[src/rtl/cb_dina_pkg.sv]
// Shared definitions for the CB write-data lane mapper: mode codes,
// scalar source ordering and FSM state encoding.
package cb_dina_pkg;

   localparam logic [1:0] CB_DINA_NONE    = 2'b00;
   localparam logic [1:0] CB_DINA_GENERIC = 2'b01;
   localparam logic [1:0] CB_DINA_XYXITA  = 2'b10;
   localparam logic [1:0] CB_DINA_LXLY    = 2'b11;

   localparam int SRC_X    = 0;
   localparam int SRC_Y    = 1;
   localparam int SRC_XITA = 2;
   localparam int SRC_LKX  = 3;
   localparam int SRC_LKY  = 4;

   // fixed-mode element counts derived from the source ordering
   localparam int XYXITA_CNT = SRC_XITA - SRC_X + 32'sd1;
   localparam int LXLY_CNT   = SRC_LKY - SRC_LKX + 32'sd1;

   localparam logic [1:0] ST_IDLE = 2'd0;
   localparam logic [1:0] ST_EMIT = 2'd1;
   localparam logic [1:0] ST_DONE = 2'd2;

endpackage

[src/rtl/cb_lane_place.sv]
// Places one data word onto a single lane of an L-lane bus and
// produces the matching one-hot write enable.
module cb_lane_place #(
   parameter int L       = 4,
   parameter int DW      = 32,
   parameter int LANE_DW = 2
) (
   input  logic [DW-1:0]      word,
   input  logic [LANE_DW-1:0] lane,
   output logic [L*DW-1:0]    bus,
   output logic [L-1:0]       en
);

   // lane decode: selected lane gets the word, all others stay zero
   always_comb begin
      bus = '0;
      en  = '0;
      for (int i = 0; i < L; i++) begin
         if (LANE_DW'(i) == lane) begin
            bus[i*DW +: DW] = word;
            en[i]           = 1'b1;
         end else begin
            bus[i*DW +: DW] = '0;
            en[i]           = 1'b0;
         end
      end
   end

endmodule

[src/rtl/cb_dina_seq_map.sv]
// Snapshots scalar EKF sources on a start command and streams them one
// element per beat onto an L-lane CB write bus with valid/ready handshake.
module cb_dina_seq_map
   import cb_dina_pkg::*;
#(
   parameter int L       = 4,
   parameter int RSA_DW  = 32,
   parameter int NSRC    = 5,
   parameter int MODE_DW = 2,
   parameter int IDX_DW  = $clog2(NSRC + 1),
   parameter int LANE_DW = (L > 1) ? $clog2(L) : 1
) (
   input  logic                     clk,
   input  logic                     sys_rst,
   input  logic                     start,
   input  logic [MODE_DW-1:0]       mode,
   input  logic [IDX_DW-1:0]        gen_base,
   input  logic [IDX_DW-1:0]        gen_cnt,
   input  logic [NSRC*RSA_DW-1:0]   src_vec,
   output logic                     busy,
   output logic                     out_valid,
   input  logic                     out_ready,
   output logic [L*RSA_DW-1:0]      CB_dina,
   output logic [L-1:0]             CB_wea,
   output logic [LANE_DW-1:0]       lane_idx,
   output logic                     done
);

   logic [1:0]               state_r;
   logic [NSRC*RSA_DW-1:0]   snap_r;
   logic [IDX_DW-1:0]        base_r;
   logic [IDX_DW-1:0]        cnt_r;
   logic [IDX_DW-1:0]        k_r;
   logic [LANE_DW-1:0]       lane_r;
   logic                     busy_r;
   logic                     out_valid_r;
   logic [L*RSA_DW-1:0]      dina_r;
   logic [L-1:0]             wea_r;
   logic [LANE_DW-1:0]       lane_idx_r;
   logic                     done_r;

   logic                     mode_ok_s;
   logic [IDX_DW-1:0]        base_s;
   logic [IDX_DW-1:0]        eff_cnt_s;
   logic [LANE_DW-1:0]       lane_next_s;
   logic [RSA_DW-1:0]        place_word_s;
   logic [LANE_DW-1:0]       place_lane_s;
   logic [L*RSA_DW-1:0]      place_bus_s;
   logic [L-1:0]             place_en_s;
   logic                     last_beat_s;

   // out-of-range indices yield zero rather than wrapping into a neighbour
   function automatic logic [RSA_DW-1:0] pick(input logic [NSRC*RSA_DW-1:0] v,
                                              input logic [IDX_DW-1:0] idx);
      logic [RSA_DW-1:0] w;
      w = '0;
      for (int i = 0; i < NSRC; i++) begin
         if (IDX_DW'(i) == idx) begin
            w = v[i*RSA_DW +: RSA_DW];
         end
      end
      return w;
   endfunction

   assign mode_ok_s   = (mode != MODE_DW'(CB_DINA_NONE));
   assign lane_next_s = (lane_r == LANE_DW'(L - 1)) ? '0 : lane_r + LANE_DW'(1);
   assign last_beat_s = (k_r == cnt_r - IDX_DW'(1));

   // mode table: window base and effective element count
   always_comb begin
      base_s    = '0;
      eff_cnt_s = '0;
      case (mode)
         MODE_DW'(CB_DINA_XYXITA): begin
            base_s    = IDX_DW'(SRC_X);
            eff_cnt_s = IDX_DW'(XYXITA_CNT);
         end
         MODE_DW'(CB_DINA_LXLY): begin
            base_s    = IDX_DW'(SRC_LKX);
            eff_cnt_s = IDX_DW'(LXLY_CNT);
         end
         MODE_DW'(CB_DINA_GENERIC): begin
            base_s = gen_base;
            if (gen_base >= IDX_DW'(NSRC)) begin
               eff_cnt_s = '0;
            end else if (gen_cnt > IDX_DW'(NSRC) - gen_base) begin
               eff_cnt_s = IDX_DW'(NSRC) - gen_base;
            end else begin
               eff_cnt_s = gen_cnt;
            end
         end
         default: begin
            base_s    = '0;
            eff_cnt_s = '0;
         end
      endcase
   end

   // first beat comes straight from the live sources; later beats from the snapshot
   always_comb begin
      if (state_r == ST_IDLE) begin
         place_word_s = pick(src_vec, base_s);
         place_lane_s = '0;
      end else begin
         place_word_s = pick(snap_r, base_r + k_r + IDX_DW'(1));
         place_lane_s = lane_next_s;
      end
   end

   cb_lane_place #(
      .L       (L),
      .DW      (RSA_DW),
      .LANE_DW (LANE_DW)
   ) u_place (
      .word (place_word_s),
      .lane (place_lane_s),
      .bus  (place_bus_s),
      .en   (place_en_s)
   );

   // sequencer FSM, beat counters, snapshot bank and registered outputs
   always_ff @(posedge clk) begin
      if (sys_rst) begin
         state_r     <= ST_IDLE;
         snap_r      <= '0;
         base_r      <= '0;
         cnt_r       <= '0;
         k_r         <= '0;
         lane_r      <= '0;
         busy_r      <= 1'b0;
         out_valid_r <= 1'b0;
         dina_r      <= '0;
         wea_r       <= '0;
         lane_idx_r  <= '0;
         done_r      <= 1'b0;
      end else begin
         case (state_r)
            ST_IDLE: begin
               if (start && mode_ok_s) begin
                  snap_r <= src_vec;
                  base_r <= base_s;
                  cnt_r  <= eff_cnt_s;
                  k_r    <= '0;
                  lane_r <= '0;
                  busy_r <= 1'b1;
                  if (eff_cnt_s == '0) begin
                     state_r <= ST_DONE;
                     done_r  <= 1'b1;
                  end else begin
                     state_r     <= ST_EMIT;
                     out_valid_r <= 1'b1;
                     dina_r      <= place_bus_s;
                     wea_r       <= place_en_s;
                     lane_idx_r  <= place_lane_s;
                  end
               end
            end
            ST_EMIT: begin
               if (out_valid_r && out_ready) begin
                  if (last_beat_s) begin
                     state_r     <= ST_DONE;
                     out_valid_r <= 1'b0;
                     dina_r      <= '0;
                     wea_r       <= '0;
                     lane_idx_r  <= '0;
                     done_r      <= 1'b1;
                  end else begin
                     k_r        <= k_r + IDX_DW'(1);
                     lane_r     <= lane_next_s;
                     dina_r     <= place_bus_s;
                     wea_r      <= place_en_s;
                     lane_idx_r <= place_lane_s;
                  end
               end
            end
            ST_DONE: begin
               state_r <= ST_IDLE;
               done_r  <= 1'b0;
               busy_r  <= 1'b0;
            end
            default: begin
               state_r     <= ST_IDLE;
               busy_r      <= 1'b0;
               out_valid_r <= 1'b0;
               dina_r      <= '0;
               wea_r       <= '0;
               lane_idx_r  <= '0;
               done_r      <= 1'b0;
            end
         endcase
      end
   end

   assign busy      = busy_r;
   assign out_valid = out_valid_r;
   assign CB_dina   = dina_r;
   assign CB_wea    = wea_r;
   assign lane_idx  = lane_idx_r;
   assign done      = done_r;

endmodule
[config.mk]
export PLATFORM = ihp-sg13g2
export DESIGN_NAME = cb_dina_seq_map
export DESIGN_NICKNAME = d
export VERILOG_FILES = /design/src/rtl/cb_dina_pkg.sv /design/src/rtl/cb_lane_place.sv /design/src/rtl/cb_dina_seq_map.sv
export SDC_FILE = /design/constraint.sdc
export NUM_CORES = 1
export LEC_CHECK = 0
export BUFFER_PORTS_ARGS = -buffer_cell sg13g2_buf_2
export CAP_MARGIN = 10
export CORE_MARGIN = 30
export CORE_UTILIZATION = 57
export DETAILED_ROUTE_END_ITERATION = 6
export GPL_TIMING_DRIVEN = 0
export PLACE_DENSITY = 0.83
export SYNTH_ARGS = -nofsm -noshare
export SYNTH_HDL_FRONTEND = slang
export SYNTH_HIERARCHICAL = 1
export SYNTH_SLANG_ARGS = --single-unit
export TNS_END_PERCENT = 1
[constraint.sdc]
create_clock -name clk -period 2 [get_ports clk]
set_clock_uncertainty 0.2 [all_clocks]
set_input_delay 0 -clock clk [delete_from_list [all_inputs] [get_ports clk]]
set_output_delay 0 -clock clk [all_outputs]
set_load 0.1 [all_outputs]
==> flow_metrics.py, run 1 <==
metrics = {
    "run_status": {
        "outcome": "finished with violations",
        "violations": "negative setup slack",
    },
    "synthesis": {
        "muxShareOfSynthArea": 0.0200,
        "yosys-top-cells-area": "dfrbpq_1 51%, nand2_1 11%, a21oi_1 5.4%, nand2b_1 4.3%, o21ai_1 4.2%",
        "synth_comb_area_leader": "simple AND/OR/NAND/NOR gates",
        "synth-simple-area-share": 0.217,
        "synth_area_mm2": 0.0299,
        "synth_top_area_frac": 0.508,
        "syn_avg_cell_area_um2": 16.1,
        "yosys.area.top_type": "dfrbpq_1",
        "synth_seq_area_share": 0.508,
        "ys_warn_count": 4,
        "synthCells": 1859,
        "synth.distinct_cells": 33,
        "synth_xor_area_frac": 0.00243,
        "ys_ff_latch": 310,
        "synth_compound_area_frac": 0.181,
    },
    "power_and_ir_drop": {
        "power.density_mw_per_mm2": 396,
        "leakage_uw": 0.999,
        "share_comb_of_total_power": 0.166,
        "p_clk_frac": 0.307,
        "max-vdd-ir-drop_mv": 8.85,
        "p_sw_uw": 3690,
        "internal_power_uw": 13100,
        "pwr-share-seq": 0.527,
        "p_sw_frac": 0.220,
    },
    "floorplanning": {
        "n_tap_cell": 0,
        "rows": 60,
        "start_util": 0.577,
        "die_h_um": 289,
        "dieArea_mm2": 0.0835,
        "ios": 309,
        "core_area_mm2": 0.0518,
        "die-width_um": 289,
    },
    "run": {
        "maxCapViolations": 0,
    },
    "cells_and_area": {
        "final_common_cell": "nand2_1",
        "finalNetCount": 3079,
        "final_layout_size_suffix_gt1_frac": 0.192,
        "area_growth_pct": 42.3,
        "mostFrequentLayoutCells": "460 x nand2_1, 383 x buf_2, 310 x tiehi",
        "diodes": 0,
        "instances_no_fill": 2907,
    },
    "clocking": {
        "numCtsBuffers": 48,
        "ctsLongestPathBuffers": 3,
        "cts_tree": "built",
        "clock_latency_ps": 310,
        "clk_pin_slew_ps": 30,
        "cts_sinks": 310,
        "htreeDepth": 3,
        "root_buffer": "buf_8",
    },
    "setup_path": {
        "cpMostUsedCell": "buf_8",
        "crit_path_end_kind": "flip-flop",
        "worstSetupPathType": "reg -> reg",
        "cp_num_buf_inv": 8,
        "path_cells": "buf_8 > buf_16 > xnor2_1 > inv_1 > nand4_1 > nand3_1 > buf_4 > buf_8 > buf_16 > buf_2 > a221oi_1 > a22oi_1 > buf_8 > and2_1 > nand2b_1 > o21ai_1",
        "crit_family": "buffers and inverters",
        "crit_arrival_ps": 2180,
        "cp_max_fo": 8,
        "worstSetupStartpointType": "flip-flop",
        "slowest_delay_ps": 190,
        "cp_slowest_cell": "dfrbpq_2",
        "required_ps": 1980,
    },
    "place": {
        "place_inst": 2624,
        "place_congestion": 0.578,
        "place_hpwl_um": 74500,
        "io_buffers": 304,
    },
    "timing": {
        "fin_setup_tns_ps": -12520,
        "tightest_slew_ps": 454,
        "setup_viol": 138,
        "hold_violations": 0,
        "fmax_mhz": 453,
        "fin_crit_ps": 2210,
        "drv_fanout": 0,
        "rsz0062_at_grt": "true",
        "relSlewSlack": 0.819,
        "period_share": 1.10,
        "drv_slew": 0,
        "setup_ws_ps": -206,
    },
    "route": {
        "ant_nets": 0,
        "viasPerCell": 6.84,
        "wl_per_cell_um": 39.2,
        "firstDrtPassIters": 6,
        "wl_metal4_um": 22800,
        "routed-wl-metal3_um": 42500,
        "drcViolationCount": 0,
        "drtIter0Drc": 2626,
        "wl_metal2_um": 47400,
        "routed_wl_um": 114000,
        "num_vias": 19900,
    },
    "grt": {
        "grt-ovfl-total": 0,
        "grt_antenna_before_repair": 0,
        "grt_pass1_vias": 18100,
        "grt_usage": 0.161,
        "grt_max_degree": 9,
        "grt_pass1_wl_um": 151000,
    },
    "worst_hold_path": {
        "hold_path.class": "in -> reg",
    },
}
-- layer usage --
metal | vias up | share of wire | global-route usage
Metal2 | 9075 | 0.42 | 0.396
Metal5 | - | 0.011 | 0.00175
Metal1 | 8384 | - | -
Metal3 | 2276 | 0.37 | 0.217
Metal4 | 158 | 0.20 | 0.0518
-- final cells by class --
cell class              count  area (um^2)
flip-flops and latches    310        15200
multi-input cells        1364        12700
fillers                  1725         9290
repair buffers            695         8160
tie cells                 310         2250
plain buffers             169         2190
clock buffers              49         2030
inverters                   9         49.0
clock inverters             1         7.26
-- sequential cells by signal (all words and copies together), names as in the netlist --
| name | flops |
|---|---|
| k_r | 3 |
| lane_r | 2 |
| out_valid | 1 |
| CB_dina | 128 |
| lane_idx | 2 |
| cnt_r | 3 |
| snap_r | 160 |
| base_r | 3 |
| busy | 1 |
| CB_wea | 4 |
| done | 1 |
| state_r | 2 |
-- cells by family (layout without fill, tap and decap cells) --
group / count (synthesis) / in the layout
other cells: 1 / 310
simple gates: 804 / 804
mux: 33 / 33
compound gates: 522 / 522
flops: 310 / 310
buf+inv: 184 / 923
xor+xnor: 5 / 5
-- power groups by stage --
stage	registers [uW]	logic (uW)	clock network [uW]
after floorplan	9110	1030	0
after global placement	8890	1870	0
after detailed placement	8910	2040	0
after CTS	8840	2450	5050
after global routing	8870	2900	5310
final	8870	2790	5170
-- what timing repair did --
action / in CTS / in global routing
endpoints found under the hold margin: 251 / 0
endpoints found under the setup margin: 194 / 256
setup buffers: 31 / 30
hold buffers: 178 / 0
resized for setup: 62 / 86
pin swaps: 39 / 44
-- cells in the mapped netlist (all sizes together) --
| cell type | number |
|---|---|
| nand2b | 143 |
| buf | 175 |
| xor2 | 1 |
| nor3 | 7 |
| o21ai | 140 |
| dfrbpq | 310 |
| nand3 | 8 |
| mux2 | 33 |
| a22oi | 101 |
| inv | 9 |
| nand4 | 3 |
| or2 | 7 |
| nand2 | 461 |
| a221oi | 66 |
| or3 | 1 |
| nor4 | 8 |
| and2 | 135 |
| xnor2 | 4 |
| nand3b | 4 |
| nor2b | 6 |
| a21oi | 179 |
| tiehi | 1 |
| a21o | 36 |
| nor2 | 21 |
-- final timing paths --
kind | start | endpoint | slack [ps] | cells after the start
worst max-delay path | k_r[1] | CB_dina[72] | -210 | 16
worst min register to register | CB_dina[124] | CB_dina[124] | 80 | 2
worst max register to register | k_r[1] | CB_dina[72] | -210 | 16
worst min-delay path | sys_rst | CB_dina[117] | 30 | 4
-- tightest hold or removal path: stages --
cell and delay (ps):
buf_1 160, buf_1 190, nand2b_1 100, o21ai_1 50
-- stage by stage --
step                worst slack (ps)  hold slack [ps]  total power, uW  cell area, um^2  utilization
finish                          -206             30.2            16800            42500        0.821
global route                    -249             25.5            17100            42500        0.821
detailed placement              -721            -18.9            10900            36000        0.695
floorplan                        296            -94.2            10100            32100            -
CTS                            -70.7             20.0            16300            41700        0.805
global placement                -271            -21.4            10800            34900        0.673
Power figures use the tool's default switching activity.
==> run 2, diff against run 1 <==
--- a/config.mk
+++ b/config.mk
@@ -5,13 +5,14 @@
 export SDC_FILE = /design/constraint.sdc
 export NUM_CORES = 1
 export LEC_CHECK = 0
+export ABC_AREA = 1
 export BUFFER_PORTS_ARGS = -buffer_cell sg13g2_buf_2
 export CAP_MARGIN = 10
 export CORE_MARGIN = 30
 export CORE_UTILIZATION = 57
 export DETAILED_ROUTE_END_ITERATION = 6
 export GPL_TIMING_DRIVEN = 0
-export PLACE_DENSITY = 0.83
+export PLACE_DENSITY = 0.82
 export SYNTH_ARGS = -nofsm -noshare
 export SYNTH_HDL_FRONTEND = slang
 export SYNTH_HIERARCHICAL = 1
==> run 2 against run 1 <==
The flow still finishes with violations (negative setup slack). Synthesized cell count is 4.4% higher. Count of clock-buffer cells in the layout stayed put. Critical path depth is 1 higher. Combinational power grew to 3.8 times the previous value. Global-route usage is 3.0 points higher. Worst hold slack better by 7.9 ps. Cell count is 3.9% higher. Critical path type unchanged. Critical endpoint is now CB_dina[76]. Highest routed layer unchanged.
==> flow_metrics.py, run 2 <==
metrics = {
    "cells_and_area": {
        "fill_cells": 1504,
        "largest_register_ffs": 160,
        "fin_util": 0.847,
        "area_growth_pct": 46.1,
        "final_common_cell": "buf_2",
        "stdcell_area_mm2": 0.0442,
        "final_layout_size_suffix_gt1_frac": 0.284,
        "diodes": 0,
        "finalNetCount": 3193,
        "mostFrequentLayoutCells": "392 x buf_2, 326 x o21ai_1, 310 x tiehi",
        "top_register": "snap_r",
    },
    "grt": {
        "grt_antenna_before_repair": 0,
        "grt-ovfl-total": 0,
        "grt_pass1_wl_um": 176000,
        "grt_max_degree": 9,
        "grt_pass1_vias": 20000,
        "grt_usage": 0.191,
    },
    "route": {
        "routed-wl-metal3_um": 50100,
        "ant_nets": 0,
        "firstDrtPassIters": 6,
        "drcViolationCount": 0,
        "wl_metal4_um": 31200,
        "viasPerCell": 7.42,
        "wl_metal2_um": 51800,
        "routed_wl_um": 137000,
        "top_layer": "Metal5",
        "drtIter0Drc": 3654,
        "wl_per_cell_um": 45.3,
        "num_vias": 22400,
    },
    "floorplanning": {
        "die_h_um": 290,
        "ios": 309,
        "dieArea_mm2": 0.0843,
        "n_tap_cell": 0,
        "rows": 60,
        "start_util": 0.580,
        "die-width_um": 290,
        "core_area_mm2": 0.0521,
    },
    "setup_path": {
        "crit_family": "buffers and inverters",
        "r2r_slack_ps": -500,
        "cp_num_buf_inv": 7,
        "crit_arrival_ps": 2500,
        "required_ps": 2000,
        "worstSetupPathType": "reg -> reg",
        "cp_slowest_cell": "xor2_1",
        "crit_path_end_kind": "flip-flop",
        "worstSetupStartpointType": "flip-flop",
        "cp-endpoint": "CB_dina[76]",
        "path_cells": "xor2_1 > inv_2 > o21ai_1 > xor2_1 > buf_2 > nand2_2 > buf_2 > buf_8 > buf_16 > o21ai_1 > a221oi_1 > a22oi_1 > buf_8 > buf_8 > nor2b_2 > nand2_1 > a21oi_1",
        "cpMostUsedCell": "buf_8",
        "r2r_cells": 17,
        "startpoint": "k_r[1]",
        "reg2reg_from": "k_r[1]",
        "regToRegEndpoint": "CB_dina[76]",
        "cp_max_fo": 7,
        "slowest_delay_ps": 220,
        "critical_path_depth": 17,
    },
    "clocking": {
        "numCtsBuffers": 48,
        "clk_pin_slew_ps": 30,
        "cts_sinks": 310,
        "htreeDepth": 3,
        "root_buffer": "buf_8",
        "cts_tree": "built",
        "ctsLongestPathBuffers": 3,
        "clock_latency_ps": 330,
    },
    "synthesis": {
        "synth_common_cells": "332 x a21oi_1, 326 x o21ai_1, 310 x dfrbpq_1",
        "synthCells": 1941,
        "ys_ff_latch": 310,
        "synth_seq_area_share": 0.502,
        "ys_warn_count": 4,
        "syn_avg_cell_area_um2": 15.6,
        "synth_area_mm2": 0.0302,
        "synth.distinct_cells": 32,
        "ys.flop_type": "dfrbpq_1",
        "yosys.area.top_type": "dfrbpq_1",
        "yosys-top-cells-area": "dfrbpq_1 50%, a21oi_1 10%, o21ai_1 9.8%, nand2_1 4.7%, inv_1 4.1%",
        "synth_top_area_frac": 0.502,
        "yosysMostFrequentCell": "a21oi_1",
    },
    "timing": {
        "fin_crit_ps": 2500,
        "fmax_mhz": 400,
        "hold_violations": 0,
        "drv_fanout": 0,
        "setup_ws_ps": -500,
        "drv_slew": 0,
        "relSlewSlack": 0.841,
        "tightest_slew_ps": 398,
        "period_share": 1.25,
        "setup_viol": 155,
        "rsz0062_at_grt": "true",
    },
    "power_and_ir_drop": {
        "max-vdd-ir-drop_mv": 18.7,
        "leakage_uw": 0.983,
        "power.density_mw_per_mm2": 599,
    },
    "place": {
        "place_congestion": 0.570,
        "place_area_mm2": 0.0365,
        "io_buffers": 308,
        "place_hpwl_um": 84800,
    },
    "run_status": {
        "violations": "negative setup slack",
        "outcome": "finished with violations",
    },
    "worst_hold_path": {
        "whs_path_depth": 10,
        "hold_path.class": "in -> reg",
    },
    "run": {
        "maxCapViolations": 0,
    },
}
-- run 2: changes by cell type in the layout (fill, tap and decap cells not counted), sizes merged, moves of 27 or more --
cell,delta
nand2,-254
inv,+225
o21ai,+186
a21oi,+153
nand2b,-137
and2,-134
nor2b,+77
nor2,+39
a21o,-35
mux2,-33
nor3,+32
a22oi,-31
buf,+27
-- run 2: cell type report --
type                            count  area [um^2]  share of cell area
Clock inverter                      1         7.26            0.000164
Inverter                          234         1420              0.0321
Sequential cell                   310        15200               0.344
Clock buffer                       49         2030              0.0459
Multi-Input combinational cell   1227        12400               0.280
Tie cell                          310         2250              0.0509
Timing Repair Buffer              722         8710               0.197
Buffer                            168         2200              0.0498
-- run 2: how the worst min path moves through the flow --
stage            startpoint          end
2_1_floorplan   src_vec[22]   snap_r[22]
3_3_place_gp   src_vec[146]  snap_r[146]
3_5_place_dp     src_vec[3]    snap_r[3]
4_1_cts          gen_cnt[0]   state_r[1]
5_1_grt          src_vec[7]    snap_r[7]
6_report         gen_cnt[0]   state_r[1]
-- run 2: worst register-to-register path: stages, from the launching register on --
cell	delay [ps]
dfrbpq_2	200
xor2_1	160
inv_2	50
o21ai_1	160
xor2_1	220
buf_2	150
nand2_2	90
buf_2	100
buf_8	80
buf_16	80
o21ai_1	150
a221oi_1	130
a22oi_1	150
buf_8	130
buf_8	80
nor2b_2	100
nand2_1	70
a21oi_1	80
-- run 2: cells by family after synthesis --
group           Yosys count  share of synthesized area
flops                   310                      0.502
xor+xnor                 10                    0.00480
other cells               1                   0.000240
buf+inv                 403                      0.113
compound gates          802                      0.258
simple gates            415                      0.121
-- run 2: layer usage --
layer,track usage,up-vias
Metal5,0.00578,-
Metal2,0.423,10100
Metal4,0.0950,587
Metal1,-,8729
Metal3,0.266,3018
-- run 2: where the power goes --
group | switching [uW] | internal [uW]
logic | 7110 | 3560
clock network | 2060 | 3230
registers | 508 | 9970
-- run 2: per-stage QoR --
step	total power [uW]	TNS (ps)	hold slack, ps	instances	setup slack [ps]
CTS	25000	-5380	14.7	3015	-129
floorplan	15900	0	-59.1	2250	106
global route	26800	-57100	38.4	3021	-580
finish	26400	-43580	38.2	3021	-500
detailed placement	18600	-110860	17.6	2725	-1360
global placement	18100	-60660	16.0	2558	-770
-- run 2: repair_timing --
item / in CTS / in global routing
pin swaps: 65 / 57
setup buffers: 67 / 6
setup endpoints to repair: 133 / 250
gates resized for setup: 211 / 147
hold buffers: 174 / 0
endpoints found under the hold margin: 220 / 0
